$ cat src/rtl/mem_arb_pkg.sv
// Shared types and address-map constants for the memory port arbiters.
package mem_arb_pkg;

  typedef enum logic {
    REQ_DISP = 1'b0,
    REQ_BULK = 1'b1
  } req_id_t;

  typedef struct packed {
    logic    valid;
    req_id_t id;
    logic    oob;
  } tag_t;

  localparam int unsigned SIN_BASE       = 90000;
  localparam int unsigned RAM_BASE       = 90300;
  localparam int unsigned ADDR_LIMIT_DEF = 221371;

endpackage

$ cat src/rtl/mem_tag_pipe.sv
// Fixed-depth tag delay line that mirrors a registered memory read latency.
module mem_tag_pipe
  import mem_arb_pkg::*;
#(
  parameter int READ_LATENCY = 2
) (
  input  logic clk,
  input  logic rst,
  input  tag_t tag_in,
  output tag_t tag_out
);

  tag_t pipe_d [READ_LATENCY];
  tag_t pipe_q [READ_LATENCY];

  always_comb begin
    pipe_d[0] = tag_in;
    for (int i = 1; i < READ_LATENCY; i++) begin
      pipe_d[i] = pipe_q[i-1];
    end
  end

  always_ff @(posedge clk or posedge rst) begin
    if (rst) begin
      for (int i = 0; i < READ_LATENCY; i++) begin
        pipe_q[i] <= '0;
      end
    end else begin
      for (int i = 0; i < READ_LATENCY; i++) begin
        pipe_q[i] <= pipe_d[i];
      end
    end
  end

  assign tag_out = pipe_q[READ_LATENCY-1];

endmodule

$ cat src/rtl/mem_port_b_arbiter.sv
// Two-requester arbiter for read-only memory port B: fixed priority to the
// display fetch, with a starvation boost for the bulk reader.
module mem_port_b_arbiter
  import mem_arb_pkg::*;
#(
  parameter int ADDR_W       = 18,
  parameter int DATA_W       = 24,
  parameter int READ_LATENCY = 2,
  parameter int MAX_WAIT     = 8,
  parameter int ADDR_LIMIT   = ADDR_LIMIT_DEF
) (
  input  logic              clk,
  input  logic              rst,
  input  logic              req0,
  input  logic [ADDR_W-1:0] addr0,
  output logic              gnt0,
  output logic              rvalid0,
  output logic [DATA_W-1:0] rdata0,
  input  logic              req1,
  input  logic [ADDR_W-1:0] addr1,
  output logic              gnt1,
  output logic              rvalid1,
  output logic [DATA_W-1:0] rdata1,
  output logic [ADDR_W-1:0] address_b,
  input  logic [DATA_W-1:0] read_data_b,
  output logic              oob_err
);

  localparam int CNT_W = $clog2(MAX_WAIT + 1);
  localparam logic [CNT_W-1:0] WAIT_MAX = CNT_W'(MAX_WAIT);

  logic [CNT_W-1:0]  wait_cnt_d, wait_cnt_q;
  logic              boost;
  tag_t              tag_in, tag_out;
  logic              rvalid0_d, rvalid0_q, rvalid1_d, rvalid1_q;
  logic              oob_err_d, oob_err_q;
  logic [DATA_W-1:0] rdata0_d, rdata0_q, rdata1_d, rdata1_q;

  // Grants are gated by rst so nothing reaches the memory while held in reset.
  always_comb begin
    boost     = req1 && (wait_cnt_q == WAIT_MAX);
    gnt1      = !rst && req1 && (!req0 || boost);
    gnt0      = !rst && req0 && !gnt1;
    address_b = '0;
    if (gnt1) begin
      address_b = addr1;
    end else if (gnt0) begin
      address_b = addr0;
    end

    tag_in = '0;
    if (gnt0 || gnt1) begin
      tag_in.valid = 1'b1;
      tag_in.id    = gnt1 ? REQ_BULK : REQ_DISP;
      tag_in.oob   = (32'(address_b) > 32'(ADDR_LIMIT));
    end

    wait_cnt_d = wait_cnt_q;
    if (!req1 || gnt1) begin
      wait_cnt_d = '0;
    end else if (wait_cnt_q != WAIT_MAX) begin
      wait_cnt_d = wait_cnt_q + 1'b1;
    end
  end

  mem_tag_pipe #(
    .READ_LATENCY(READ_LATENCY)
  ) u_tag_pipe (
    .clk    (clk),
    .rst    (rst),
    .tag_in (tag_in),
    .tag_out(tag_out)
  );

  // Retire: the last tag stage lines up with read_data_b for the same read.
  always_comb begin
    rvalid0_d = tag_out.valid && (tag_out.id == REQ_DISP);
    rvalid1_d = tag_out.valid && (tag_out.id == REQ_BULK);
    oob_err_d = tag_out.valid && tag_out.oob;
    rdata0_d  = rdata0_q;
    rdata1_d  = rdata1_q;
    if (rvalid0_d) begin
      rdata0_d = tag_out.oob ? '0 : read_data_b;
    end
    if (rvalid1_d) begin
      rdata1_d = tag_out.oob ? '0 : read_data_b;
    end
  end

  always_ff @(posedge clk or posedge rst) begin
    if (rst) begin
      wait_cnt_q <= '0;
      rvalid0_q  <= 1'b0;
      rvalid1_q  <= 1'b0;
      oob_err_q  <= 1'b0;
      rdata0_q   <= '0;
      rdata1_q   <= '0;
    end else begin
      wait_cnt_q <= wait_cnt_d;
      rvalid0_q  <= rvalid0_d;
      rvalid1_q  <= rvalid1_d;
      oob_err_q  <= oob_err_d;
      rdata0_q   <= rdata0_d;
      rdata1_q   <= rdata1_d;
    end
  end

  assign rvalid0 = rvalid0_q;
  assign rvalid1 = rvalid1_q;
  assign oob_err = oob_err_q;
  assign rdata0  = rdata0_q;
  assign rdata1  = rdata1_q;

endmodule

$ cat config.mk
export PLATFORM = ihp-sg13g2
export DESIGN_NAME = mem_port_b_arbiter
export DESIGN_NICKNAME = d
export VERILOG_FILES = /design/src/rtl/mem_arb_pkg.sv /design/src/rtl/mem_tag_pipe.sv /design/src/rtl/mem_port_b_arbiter.sv
export SDC_FILE = /design/constraint.sdc
export NUM_CORES = 1
export LEC_CHECK = 0
export BUFFER_PORTS_ARGS = -buffer_cell sg13g2_buf_1
export CAP_MARGIN = 40
export CELL_PAD_IN_SITES_DETAIL_PLACEMENT = 0
export CELL_PAD_IN_SITES_GLOBAL_PLACEMENT = 1
export CORE_AREA = 20 20 168 127
export CTS_BUF_LIST = sg13g2_buf_16
export DETAILED_ROUTE_END_ITERATION = 8
export DIE_AREA = 0 0 188 147
export GPL_TIMING_DRIVEN = 0
export PLACE_DENSITY_LB_ADDON = 0.1
export SLEW_MARGIN = 5
export SYNTH_ARGS = -nofsm -noshare
export SYNTH_HDL_FRONTEND = slang
export SYNTH_SLANG_ARGS = --single-unit
$ cat constraint.sdc
create_clock -name clk -period 1.8 [get_ports clk]
set_input_delay 0.18 -clock clk [delete_from_list [all_inputs] [get_ports clk]]
set_output_delay 0.18 -clock clk [all_outputs]
set_load 0.01 [all_outputs]
$ cat ihp-sg13g2_excerpts/config.mk
# Some lines of ihp-sg13g2/config.mk
# A value set with ?= is a default, which the design's own settings replace.
export DONT_USE_CELLS += \
sg13g2_lgcp_1 \
sg13g2_sighold \
sg13g2_slgcp_1 \
sg13g2_dfrbp_2
export MIN_ROUTING_LAYER    ?= Metal2
export MAX_ROUTING_LAYER    ?= Metal5
$ cat ihp-sg13g2_excerpts/tech.lef
# Some lines of ihp-sg13g2/lef/sg13g2_tech.lef
LAYER Metal1
  TYPE ROUTING ;
  DIRECTION HORIZONTAL ;
  PITCH 0.42 ;
  WIDTH 0.16 ;
END Metal1
LAYER Metal2
  TYPE ROUTING ;
  DIRECTION VERTICAL ;
  PITCH 0.48 ;
  WIDTH 0.20 ;
END Metal2
LAYER Metal3
  TYPE ROUTING ;
  DIRECTION HORIZONTAL ;
  PITCH 0.42 ;
  WIDTH 0.20 ;
END Metal3
LAYER Metal4
  TYPE ROUTING ;
  DIRECTION VERTICAL ;
  PITCH 0.48 ;
  WIDTH 0.20 ;
END Metal4
LAYER Metal5
  TYPE ROUTING ;
  DIRECTION HORIZONTAL ;
  PITCH 0.42 ;
  WIDTH 0.20 ;
END Metal5
# Some lines of ihp-sg13g2/lef/sg13g2_stdcell.lef
SITE CoreSite
  CLASS CORE ;
  SIZE 0.48 BY 3.78 ;
END CoreSite
$ cat ihp-sg13g2_excerpts/setRC.tcl
# Some lines of ihp-sg13g2/setRC.tcl
# Resistance in kohm and capacitance in pF, per um of wire. Final timing uses extracted values instead.
set_layer_rc -layer Metal2 -resistance 2.53519E-03 -capacitance 1.69121E-04
set_layer_rc -layer Metal3 -resistance 1.54329E-03 -capacitance 1.82832E-04
set_layer_rc -layer Metal4 -resistance 6.31424E-04 -capacitance 1.66454E-04
set_layer_rc -layer Metal5 -resistance 6.84051E-04 -capacitance 8.57431E-05
set_wire_rc -signal -resistance 2.07259E-03 -capacitance 1.73072E-04
set_wire_rc -clock -resistance 2.48603E-03 -capacitance 1.44812E-04
$ cat ihp-sg13g2_excerpts/cells.lib
/* An excerpt, not the whole library; the values are those that the flow read. Cells: for some kinds
   of gate, the type with the most total area after synthesis (run 1). Some cells of the worst setup
   path after layout (run 1) are included. Some of that path's arcs have their delay table, with
   only the index points near the path's slews and loads. Where several tables fit an arc's edges,
   the slowest sets its delay; tables that set no delay on this path are left out. Everything else
   is left out. */
/* ihp-sg13g2/lib/sg13g2_stdcell_typ_1p20V_25C.lib */
library (sg13g2_stdcell_typ_1p20V_25C) {
  delay_model : table_lookup;
  capacitive_load_unit (1,pf);
  leakage_power_unit : "1pW";
  time_unit : "1ns";
  voltage_unit : "1V";
  input_threshold_pct_fall : 50;
  input_threshold_pct_rise : 50;
  nom_temperature : 25;
  nom_voltage : 1.2;
  output_threshold_pct_fall : 50;
  output_threshold_pct_rise : 50;
  slew_lower_threshold_pct_fall : 20;
  slew_lower_threshold_pct_rise : 20;
  slew_upper_threshold_pct_fall : 80;
  slew_upper_threshold_pct_rise : 80;
  operating_conditions (sg13g2_stdcell_typ_1p20V_25C) {
    process : 1;
    temperature : 25;
    voltage : 1.2;
  }
  lu_table_template (TIMING_DELAY_7x7ds1) {
    variable_1 : input_net_transition;
    variable_2 : total_output_net_capacitance;
  }
  cell (sg13g2_a22oi_1) {
    area : 10.8486;
    cell_leakage_power : 138.865;
    pin (Y) {
      direction : "output";
      function : "!((A1*A2)+(B1*B2))";
      max_capacitance : 0.3;
      timing () {
        related_pin : "A2";
        timing_sense : negative_unate;
        timing_type : combinational;
        when : "(A1 * B1)";
        cell_rise (TIMING_DELAY_7x7ds1) {
          index_1 ("0.0186, 0.0966");
          index_2 ("0.001, 0.0234, 0.039");
          values ( \
            "0.0613914, 0.19217, 0.281642", \
            "0.0914372, 0.225951, 0.315976" \
          );
        }
      }
    }
    pin (A1) {
      direction : "input";
      capacitance : 0.00310361;
    }
    pin (A2) {
      direction : "input";
      capacitance : 0.00309569;
    }
    pin (B1) {
      direction : "input";
      capacitance : 0.00303787;
    }
    pin (B2) {
      direction : "input";
      capacitance : 0.00301539;
    }
  }
  cell (sg13g2_and2_1) {
    area : 9.072;
    pin (X) {
      direction : "output";
      function : "(A*B)";
      max_capacitance : 0.3;
      timing () {
        related_pin : "B";
        timing_sense : positive_unate;
        timing_type : combinational;
        cell_fall (TIMING_DELAY_7x7ds1) {
          index_1 ("0.0186, 0.0966, 0.174");
          index_2 ("0.001, 0.0234, 0.039, 0.0648");
          values ( \
            "0.0614448, 0.117965, 0.153018, 0.210706", \
            "0.0973659, 0.155017, 0.190214, 0.247848", \
            "0.120862, 0.179861, 0.215178, 0.272913" \
          );
        }
      }
    }
    pin (A) {
      direction : "input";
      capacitance : 0.00254256;
    }
    pin (B) {
      direction : "input";
      capacitance : 0.00253612;
    }
  }
  cell (sg13g2_buf_1) {
    area : 7.2576;
    cell_leakage_power : 110.317;
    pin (X) {
      direction : "output";
      function : "A";
      max_capacitance : 0.3;
      timing () {
        related_pin : "A";
        timing_sense : positive_unate;
        timing_type : combinational;
        cell_fall (TIMING_DELAY_7x7ds1) {
          index_1 ("0.0186, 0.0966");
          index_2 ("0.001, 0.0234");
          values ( \
            "0.0526983, 0.107891", \
            "0.0854813, 0.142136" \
          );
        }
      }
    }
    pin (A) {
      direction : "input";
      capacitance : 0.00226339;
    }
  }
  cell (sg13g2_dfrbpq_1) {
    area : 48.9888;
    cell_leakage_power : 510.516;
    pin (Q) {
      direction : "output";
      function : "IQ";
      max_capacitance : 0.3;
      timing () {
        related_pin : "CLK";
        timing_sense : non_unate;
        timing_type : rising_edge;
        cell_fall (TIMING_DELAY_7x7ds1) {
          index_1 ("0.0186, 0.0966");
          index_2 ("0.0234, 0.039");
          values ( \
            "0.209118, 0.243731", \
            "0.246853, 0.281603" \
          );
        }
      }
    }
    pin (CLK) {
      direction : "input";
      capacitance : 0.00276968;
    }
    pin (D) {
      direction : "input";
      capacitance : 0.00141962;
    }
    pin (RESET_B) {
      direction : "input";
      capacitance : 0.00508666;
    }
    ff (IQ,IQN) {
      clear : "RESET_B'";
      clocked_on : "CLK";
      next_state : "D";
    }
  }
  cell (sg13g2_inv_1) {
    area : 5.4432;
    pin (Y) {
      direction : "output";
      function : "!(A)";
      max_capacitance : 0.3;
      timing () {
        related_pin : "A";
        timing_sense : negative_unate;
        timing_type : combinational;
        cell_fall (TIMING_DELAY_7x7ds1) {
          index_1 ("0.0186, 0.0966, 0.174, 0.3294");
          index_2 ("0.001, 0.0234");
          values ( \
            "0.0198838, 0.0721482", \
            "0.0396842, 0.11785", \
            "0.0504068, 0.151895", \
            "0.0639681, 0.20284" \
          );
        }
      }
    }
    pin (A) {
      direction : "input";
      capacitance : 0.00286745;
    }
  }
  cell (sg13g2_nand2_1) {
    area : 7.2576;
    cell_leakage_power : 81.2456;
    pin (Y) {
      direction : "output";
      function : "!(A*B)";
      max_capacitance : 0.3;
    }
    pin (A) {
      direction : "input";
      capacitance : 0.00288593;
    }
    pin (B) {
      direction : "input";
      capacitance : 0.00297812;
    }
  }
  cell (sg13g2_o21ai_1) {
    area : 9.072;
    cell_leakage_power : 126.64;
    pin (Y) {
      direction : "output";
      function : "!((A1+A2)*B1)";
      max_capacitance : 0.3;
    }
    pin (A1) {
      direction : "input";
      capacitance : 0.00337155;
    }
    pin (A2) {
      direction : "input";
      capacitance : 0.0033406;
    }
    pin (B1) {
      direction : "input";
      capacitance : 0.00320963;
    }
  }
  cell (sg13g2_or2_1) {
    area : 9.072;
    pin (X) {
      direction : "output";
      function : "(A+B)";
      max_capacitance : 0.3;
      timing () {
        related_pin : "A";
        timing_sense : positive_unate;
        timing_type : combinational;
        cell_fall (TIMING_DELAY_7x7ds1) {
          index_1 ("0.0186, 0.0966");
          index_2 ("0.001, 0.0234");
          values ( \
            "0.0927283, 0.157376", \
            "0.122088, 0.187558" \
          );
        }
      }
    }
    pin (A) {
      direction : "input";
      capacitance : 0.00246875;
    }
    pin (B) {
      direction : "input";
      capacitance : 0.00229712;
    }
  }
}
Use of the excerpt's cells after synthesis (run 1)
cells by type
  library cell      count  total area (um^2)
  dfrbpq_1          61     2,988.3
  o21ai_1           52     471.7
  nand2_1           59     428.2
  buf_1             16     116.1
  a22oi_1           10     108.5
  inv_1             13     70.8
  and2_1            4      36.3
  or2_1             1      9.1
  other types (17)  76     734.8
  all cells         292    4,963.8

Worst setup path after layout (run 1), arc by arc
Extracted parasitics: loads include the wires, and delays are computed at the effective capacitance, not at the whole load.

launch
  path type = reg-to-output
  launch clock arrival = 0.2063 ns

arcs
  library cell  arc       edge in and out  input wire delay (ns)  input slew (ns)  fanout  output load (pF)  arc delay (ns)  arrival at the output (ns)
  dfrbpq_1      CLK to Q  rise to fall     0.0000                 0.0219           5       0.0236            0.2110          0.4172
  or2_1         A to X    fall to fall     0.0005                 0.0784           2       0.0080            0.1355          0.5532
  or3_1         B to X    fall to fall     0.0001                 0.0416           4       0.0162            0.1874          0.7406
  and2_1        B to X    fall to fall     0.0001                 0.0748           6       0.0338            0.1676          0.9084
  and2_1        B to X    fall to fall     0.0007                 0.1111           1       0.0034            0.1081          1.0171
  buf_2         A to X    fall to fall     0.0000                 0.0257           2       0.0132            0.0807          1.0979
  buf_2         A to X    fall to fall     0.0001                 0.0325           8       0.0367            0.1152          1.2132
  a22oi_1       A2 to Y   fall to rise     0.0001                 0.0684           1       0.0057            0.1082          1.3216
  inv_1         A to Y    rise to fall     0.0000                 0.1004           1       0.0042            0.0517          1.3733
  buf_1         A to X    fall to fall     0.0000                 0.0339           1       0.0125            0.0875          1.4608

at the end point
  arrival time = 1.4610 ns
  required time = 1.6200 ns
  setup slack = 0.1590 ns

==> run_results.csv, run 1 <==
group,metric,value,unit
sta,drv_fanout,1,
synth,synthFlopType,"dfrbpq_1",
worst_setup_path,r2r_end,"u_tag_pipe.pipe_d[0]",
route,viasPerCell,5.421,
route,ant_nets,0,
pwr,power.density,654.1,nW/um2
floorplanning,coreArea,15090,um2
synth,yosys.area.top_type,"dfrbpq_1",
job,maxCapViolCount,0,
pwr,p_seq_share,48.6,%
route,drt-pass1-iter-count,4,
placement,dp_hpwl,11320,um
grt,antenna_found_initial,0,
synth,netlist_top_cells_area,"dfrbpq_1 (60%), o21ai_1 (9.5%), nand2_1 (8.6%)",
pwr,p_int,3.675,mW
cts,ctsHtreeMaxLevel,4,
pwr,switchingPower,0.8529,mW
floorplanning,rows,27,
sta,fin_crit_sh,91.17,%
cts,clk_latency,210,ps
cts,cts_sinks,61,
grt,grt_pass1_wl,21120,um
hold_path,hold_path_class,"input pin to flop",
synth,ys_ff_latch,61,
cts,tritoncts,"built",
sta,rsz0062_at_grt,"no",
cts,cts_buffer_depth,2,
floorplanning,io_pins,135,
worst_setup_path,arrival,1460,ps
route,wl_per_cell,29.44,um
placement,port_buffers,134,
worst_setup_path,crit_start,"wait_cnt_q[1]",
route,wl_metal3,7036,um
route,route.detailed.drc,0,
floorplanning,initial_utilization,32.90,%
placement,place_congestion,0.5782,
route,drt_wl_total,13920,um
sta,setup_viol,0,
pwr,power,4.529,mW
sta,fin_crit,1641,ps
grt,grt_usage,6.910,%
synth,syn_inst,292,
pwr,peakVddDrop,0.004946,V
outcome,violations,"fanout limit",
synth,synth_commonest_cells,"dfrbpq_1 (61), nand2_1 (59), o21ai_1 (52)",
synth,yosysSeqAreaShare,60.20,%
floorplanning,die-height,147,um
worst_setup_path,startpoint_type,"flop",
route,metal2_length,6873,um
floorplanning,dieArea,27640,um2
worst_setup_path,worstSetupEndpoint,"address_b[12]",
cts,clkTransAtPathRegs,20,ps
grt,grt_start_max_net_pins,17,
worst_setup_path,end_kind,"primary output",
worst_setup_path,reg2reg_depth,8,
worst_setup_path,critPathRequiredTime,1620,ps
worst_setup_path,worstReg2RegStart,"wait_cnt_q[1]",
synth,synth_top_area_share,60.20,%
grt,grt_pass1_vias,2955,
worst_setup_path,r2r_setup_slack,380,ps
outcome,outcome,"complete, but fails checks",
grt,overflow,0,
sta,slew_violations,0,
pwr,pwr-share-comb,10.3,%
synth,synth.most_common_cell,"dfrbpq_1",
sta,clock_skew,10.48,ps
hold_path,hold_depth,3,
sta,finalHoldViolCount,0,
finish,antenna_cells,0,
floorplanning,die_w,188,um
sta,finalSetupTns,0,ps
pwr,leakagePower,553.4,nW
synth,ys_warn_count,1,
cts,cts_resized,0,
floorplanning,nWellTaps,0,
synth,synth_area,4964,um2
sta,relSlewSlack,90.68,%
cts,post-cts-setup-buffers,0,
synth,syn_nets,356,
worst_setup_path,worstPathMaxFanout,8,
pwr,pwr-share-clk,41.1,%
route,drt_iter0_drc,71,
pwr,p_sw_share,18.83,%
finish,synthToLayoutAreaGrowth,39.47,%
synth,synth.avg_cell_area,17.00,um2
sta,tightest_slew,233.6,ps
cts,hold_buffers,0,
finish,final_nets,536,
synth,yosysUniqueCellTypes,25,
sta,fmax,0.6094,GHz
cts,cts_inserted_buffers,17,
hold_path,hold_start,"read_data_b[2]",
finish,drive_above_1_share,4.863,%
route,via_count,2564,
worst_setup_path,critPathKind,"flop to primary output",
route,wl_metal4,14,um
cts,clockRootBuffer,"buf_16",
metrics by stage:
| step | worst slack [ps] | utilization [%] | hold WS, ps | cell area [um2] | cells |
|---|---|---|---|---|---|
| after floorplan | 313.7 | - | 183.6 | 4966 | 292 |
| after global placement | -147.3 | 39.36 | 185.8 | 5939 | 426 |
| after detailed placement | 108.0 | 40.70 | 184.5 | 6142 | 454 |
| after CTS | 40.53 | 45.92 | 139.1 | 6929 | 474 |
| after global routing | 14.62 | 45.89 | 137.5 | 6924 | 473 |
| final | 159.0 | 45.89 | 156.1 | 6924 | 473 |
logic make-up after synthesis:
family	synth area share, %
and+or+nand+nor	20.83
AOI/OAI and AO/OA	13.52
DFF	60.20
buffers and inverters	4.569
xor gates and xnor gates	0.8773
power groups by stage:
stage	clock network [mW]	registers (mW)	logic [mW]
floorplan	0	2.25	0.177
global placement	0	2.22	0.461
detailed placement	0	2.21	0.483
CTS	1.89	2.20	0.485
global route	1.94	2.22	0.535
finish	1.86	2.20	0.468
state kept, by name, indices dropped and copies added, names as in the netlist:
register / count
rvalid0: 1
wait_cnt_q: 4
rvalid1: 1
oob_err: 1
rdata0: 24
u_tag_pipe.pipe_d: 3
rdata1: 24
u_tag_pipe.tag_out: 3
cells in the final DEF, fill, tap and decap left out, drive strengths merged:
master / instances
nand4: 6
or2: 1
or4: 1
inv: 17
xor2: 1
a21oi: 7
nand2: 59
and2: 4
nand3: 12
nand2b: 29
a21o: 1
a221oi: 1
or3: 2
buf: 197
xnor2: 2
nor2: 5
nor2b: 2
a22oi: 10
dfrbpq: 61
nor4: 1
o21ai: 52
nor3: 2
critical path, cell delays in order, from the launching register on:
cell and delay, ps:
dfrbpq_1 210, or2_1 140, or3_1 190, and2_1 170
and2_1 110, buf_2 80, buf_2 120, a22oi_1 110
inv_1 50, buf_1 90
worst min path at each step:
stage | to | slack (ps)
global placement | u_tag_pipe.tag_out[1] | 190
global route | rdata0[10] | 140
detailed placement | u_tag_pipe.tag_out[2] | 180
CTS | rdata0[2] | 140
floorplan | u_tag_pipe.tag_out[0] | 180
finish | rdata0[2] | 160
layout make-up:
cell class	count	area (um2)
Buffer	18	141.5
Clock buffer	17	771.1
Clock inverter	3	16.33
Fill cell	926	8165
Inverter	14	79.83
Multi-Input combinational cell	198	1749
Sequential cell	61	2988
Timing Repair Buffer	162	1178
metal layers:
| layer | up-vias | track usage (%) | part of all wire, % |
|---|---|---|---|
| Metal5 | - | 0 | 0 |
| Metal4 | 0 | 0 | 0.10 |
| Metal3 | 8 | 12.40 | 51 |
| Metal2 | 1172 | 15.55 | 49 |
| Metal1 | 1384 | - | - |
(Power assumes the default switching activity.)
==> inputs of run 2 (changes only) <==
ABC_AREA = 1   (was not set)
CORE_AREA = 20 20 166 126   (was 20 20 168 127)
DIE_AREA = 0 0 186 146   (was 0 0 188 147)
==> run 2 against run 1 <==
Net effect:
- the flow still finishes with violations (fanout limit)
- critical path depth up 2
- clock skew up 1.1 ps
- worst hold slack better by 34 ps
- synthesized area up 0.37%
- power up 1.3%
- sequential power about the same
- flip-flop and latch count unchanged
- clock power about the same
- global-route usage down 0.77 points
- register-to-register slack worse by 70 ps
- combinational power up 7.1%
- non-clock buffer count down 16
==> run_results.csv, run 2 <==
group,metric,value,unit
sta,fin_crit,1656,ps
outcome,outcome,"complete, but fails checks",
route,viasPerCell,5.099,
sta,fin_crit_sh,91.99,%
route,metal2_length,5083,um
route,via_count,2116,
synth,synth.avg_cell_area,20.67,um2
synth,syn_inst,241,
cts,cts_buffer_depth,2,
placement,dp_hpwl,9776,um
sta,setup_viol,0,
job,maxCapViolCount,0,
cts,cts_inserted_buffers,17,
grt,antenna_found_initial,0,
finish,postLayoutCellArea,6897,um2
synth,ys_warn_count,1,
pwr,power,4.587,mW
sta,finalHoldViolCount,0,
worst_setup_path,r2r_end,"u_tag_pipe.pipe_d[0]",
cts,cts_resized,0,
sta,relSlewSlack,88.12,%
finish,final_common_cell,"buf_1",
worst_setup_path,worstReg2RegStart,"wait_cnt_q[1]",
finish,multi_input_area,1729,um2
worst_setup_path,cp_slowest_cell,"dfrbpq_1",
worst_setup_path,crit_start,"wait_cnt_q[1]",
sta,tightest_slew,297.9,ps
placement,placed_area,6087,um2
finish,finalNonFillerCells,415,
finish,regArea,2988,um2
synth,yosysSeqAreaShare,59.98,%
finish,final_nets,478,
sta,worst_hold_slack,189.7,ps
worst_setup_path,arrival,1480,ps
cts,cts_sinks,61,
route,drt-pass1-iter-count,3,
worst_setup_path,r2r_setup_slack,310,ps
floorplanning,die_w,186,um
route,drt_wl_total,11900,um
sta,rsz0062_at_grt,"no",
worst_setup_path,reg2reg_depth,14,
cts,hold_buffers,0,
pwr,power.density,665.1,nW/um2
grt,grt_pass1_wl,17900,um
finish,drive_above_1_share,8.675,%
cts,ctsHtreeMaxLevel,4,
sta,finalSetupTns,0,ps
route,wl_metal3,6809,um
cts,clk_latency,210,ps
grt,grt_usage,6.144,%
synth,synth_commonest_cells,"dfrbpq_1 (61), mux2_1 (48), nor2b_1 (35)",
cts,post-cts-setup-buffers,2,
floorplanning,nWellTaps,0,
sta,clock_skew,11.54,ps
synth,yosys.area.top_type,"dfrbpq_1",
route,ant_nets,0,
sta,fmax,0.6040,GHz
route,route.detailed.drc,0,
route,wl_metal4,2,um
worst_setup_path,startpoint_type,"flop",
worst_setup_path,worstSetupEndpoint,"address_b[15]",
route,wl_per_cell,28.66,um
hold_path,hold_path_class,"flop to flop",
cts,clockRootBuffer,"buf_16",
placement,dpl.cell_count,393,
floorplanning,die-height,146,um
finish,synthToLayoutAreaGrowth,38.42,%
placement,port_buffers,134,
route,drt_iter0_drc,58,
finish,final_cell_mix,"buf_1 (161), dfrbpq_1 (61), mux2_1 (48)",
worst_setup_path,crit_chain,"nor2_2, nand2_2, nand2_2, nand2_1, nand2_2, buf_8, buf_1, inv_1, a22oi_1, inv_1, buf_1",
floorplanning,rows,27,
floorplanning,coreArea,14840,um2
synth,synth_area,4982,um2
grt,grt_pass1_vias,2505,
grt,overflow,0,
outcome,violations,"fanout limit",
pwr,leakagePower,544.3,nW
route,top_layer_used,"Metal4",
synth,netlist_top_cells_area,"dfrbpq_1 (60%), mux2_1 (17%), nor2b_1 (6.4%)",
worst_setup_path,worstPathMaxFanout,8,
worst_setup_path,critPathRequiredTime,1620,ps
placement,place_congestion,0.6255,
cts,clkTransAtPathRegs,20,ps
floorplanning,initial_utilization,33.57,%
floorplanning,dieArea,27160,um2
worst_setup_path,cp_common_cell,"nand2_2",
finish,antenna_cells,0,
synth,ys_ff_latch,61,
grt,grt_start_max_net_pins,17,
finish,fillCellCount,885,
floorplanning,io_pins,135,
synth,yosysUniqueCellTypes,20,
sta,drv_fanout,1,
pwr,peakVddDrop,0.01375,V
worst_setup_path,worst_path_largest_cell_delay,190,ps
cts,tritoncts,"built",
sta,slew_violations,0,
synth,synth_top_area_share,59.98,%
synth,syn_nets,305,
synth,synth.most_common_cell,"dfrbpq_1",
worst_setup_path,critPathKind,"flop to primary output",
worst_setup_path,end_kind,"primary output",
synth,synthFlopType,"dfrbpq_1",
[run 2: changes by cell type in the layout (fill, tap and decap cells not counted), sizes merged, moves of 6 or more]
cell	delta
a21oi	-6
mux2	+48
nor2b	+34
inv	+14
nand3	-9
nand4	-6
o21ai	-43
nor2	+6
buf	-16
nand2b	-28
nand2	-34
[run 2: report_power, final]
group	internal, mW	switching, mW
clock network	1.36	0.499
registers	2.15	0.0772
logic	0.263	0.238
total	3.77	0.814
[run 2: layout make-up]
type,count,share of cell area [%]
clock buffers,17,11.18
plain buffers,10,1.526
clock inverters,3,0.2368
multi-input cells,142,25.07
repair buffers,154,16.31
inverters,28,2.341
flip-flops and latches,61,43.33
[run 2: cells by family (layout without fill, tap and decap cells)]
kind of cell	count (synthesis)	in the layout	share of synthesized area, %
mux	48	48	17.48
xor+xnor	1	1	0.2913
flops	61	61	59.98
compound gates	15	15	3.019
simple gates	78	78	13.91
buf+inv	38	212	5.317
[run 2: stage by stage]
stage	setup WS, ps	utilization, %
3_3_place_gp	-338.7	40.13
5_1_grt	7.285	46.46
2_1_floorplan	156.1	-
3_5_place_dp	6.855	41.01
4_1_cts	120.6	46.46
6_report	144.3	46.46
[run 2: worst min-delay path by stage]
stage                               from                     to  slack (ps)  cells past startpoint
floorplan           u_tag_pipe.pipe_d[0]  u_tag_pipe.tag_out[0]         180                      0
global placement    u_tag_pipe.pipe_d[1]  u_tag_pipe.tag_out[1]         180                      0
global route        u_tag_pipe.pipe_d[2]  u_tag_pipe.tag_out[2]         190                      0
CTS                 u_tag_pipe.pipe_d[2]  u_tag_pipe.tag_out[2]         190                      0
finish              u_tag_pipe.pipe_d[2]  u_tag_pipe.tag_out[2]         190                      0
detailed placement  u_tag_pipe.pipe_d[2]  u_tag_pipe.tag_out[2]         190                      0
[run 2: routing by layer]
| layer | up-vias | GRT usage [%] |
|---|---|---|
| Metal5 | - | 0 |
| Metal4 | 0 | 0 |
| Metal3 | 2 | 12.45 |
| Metal2 | 938 | 11.98 |
| Metal1 | 1176 | - |
[run 2: worst max-delay path: cells and delay by family (launching register included)]
family / cells / cell delay [ps]
compound gates: 1 / 180
buf+inv: 5 / 570
flops: 1 / 190
simple gates: 5 / 330
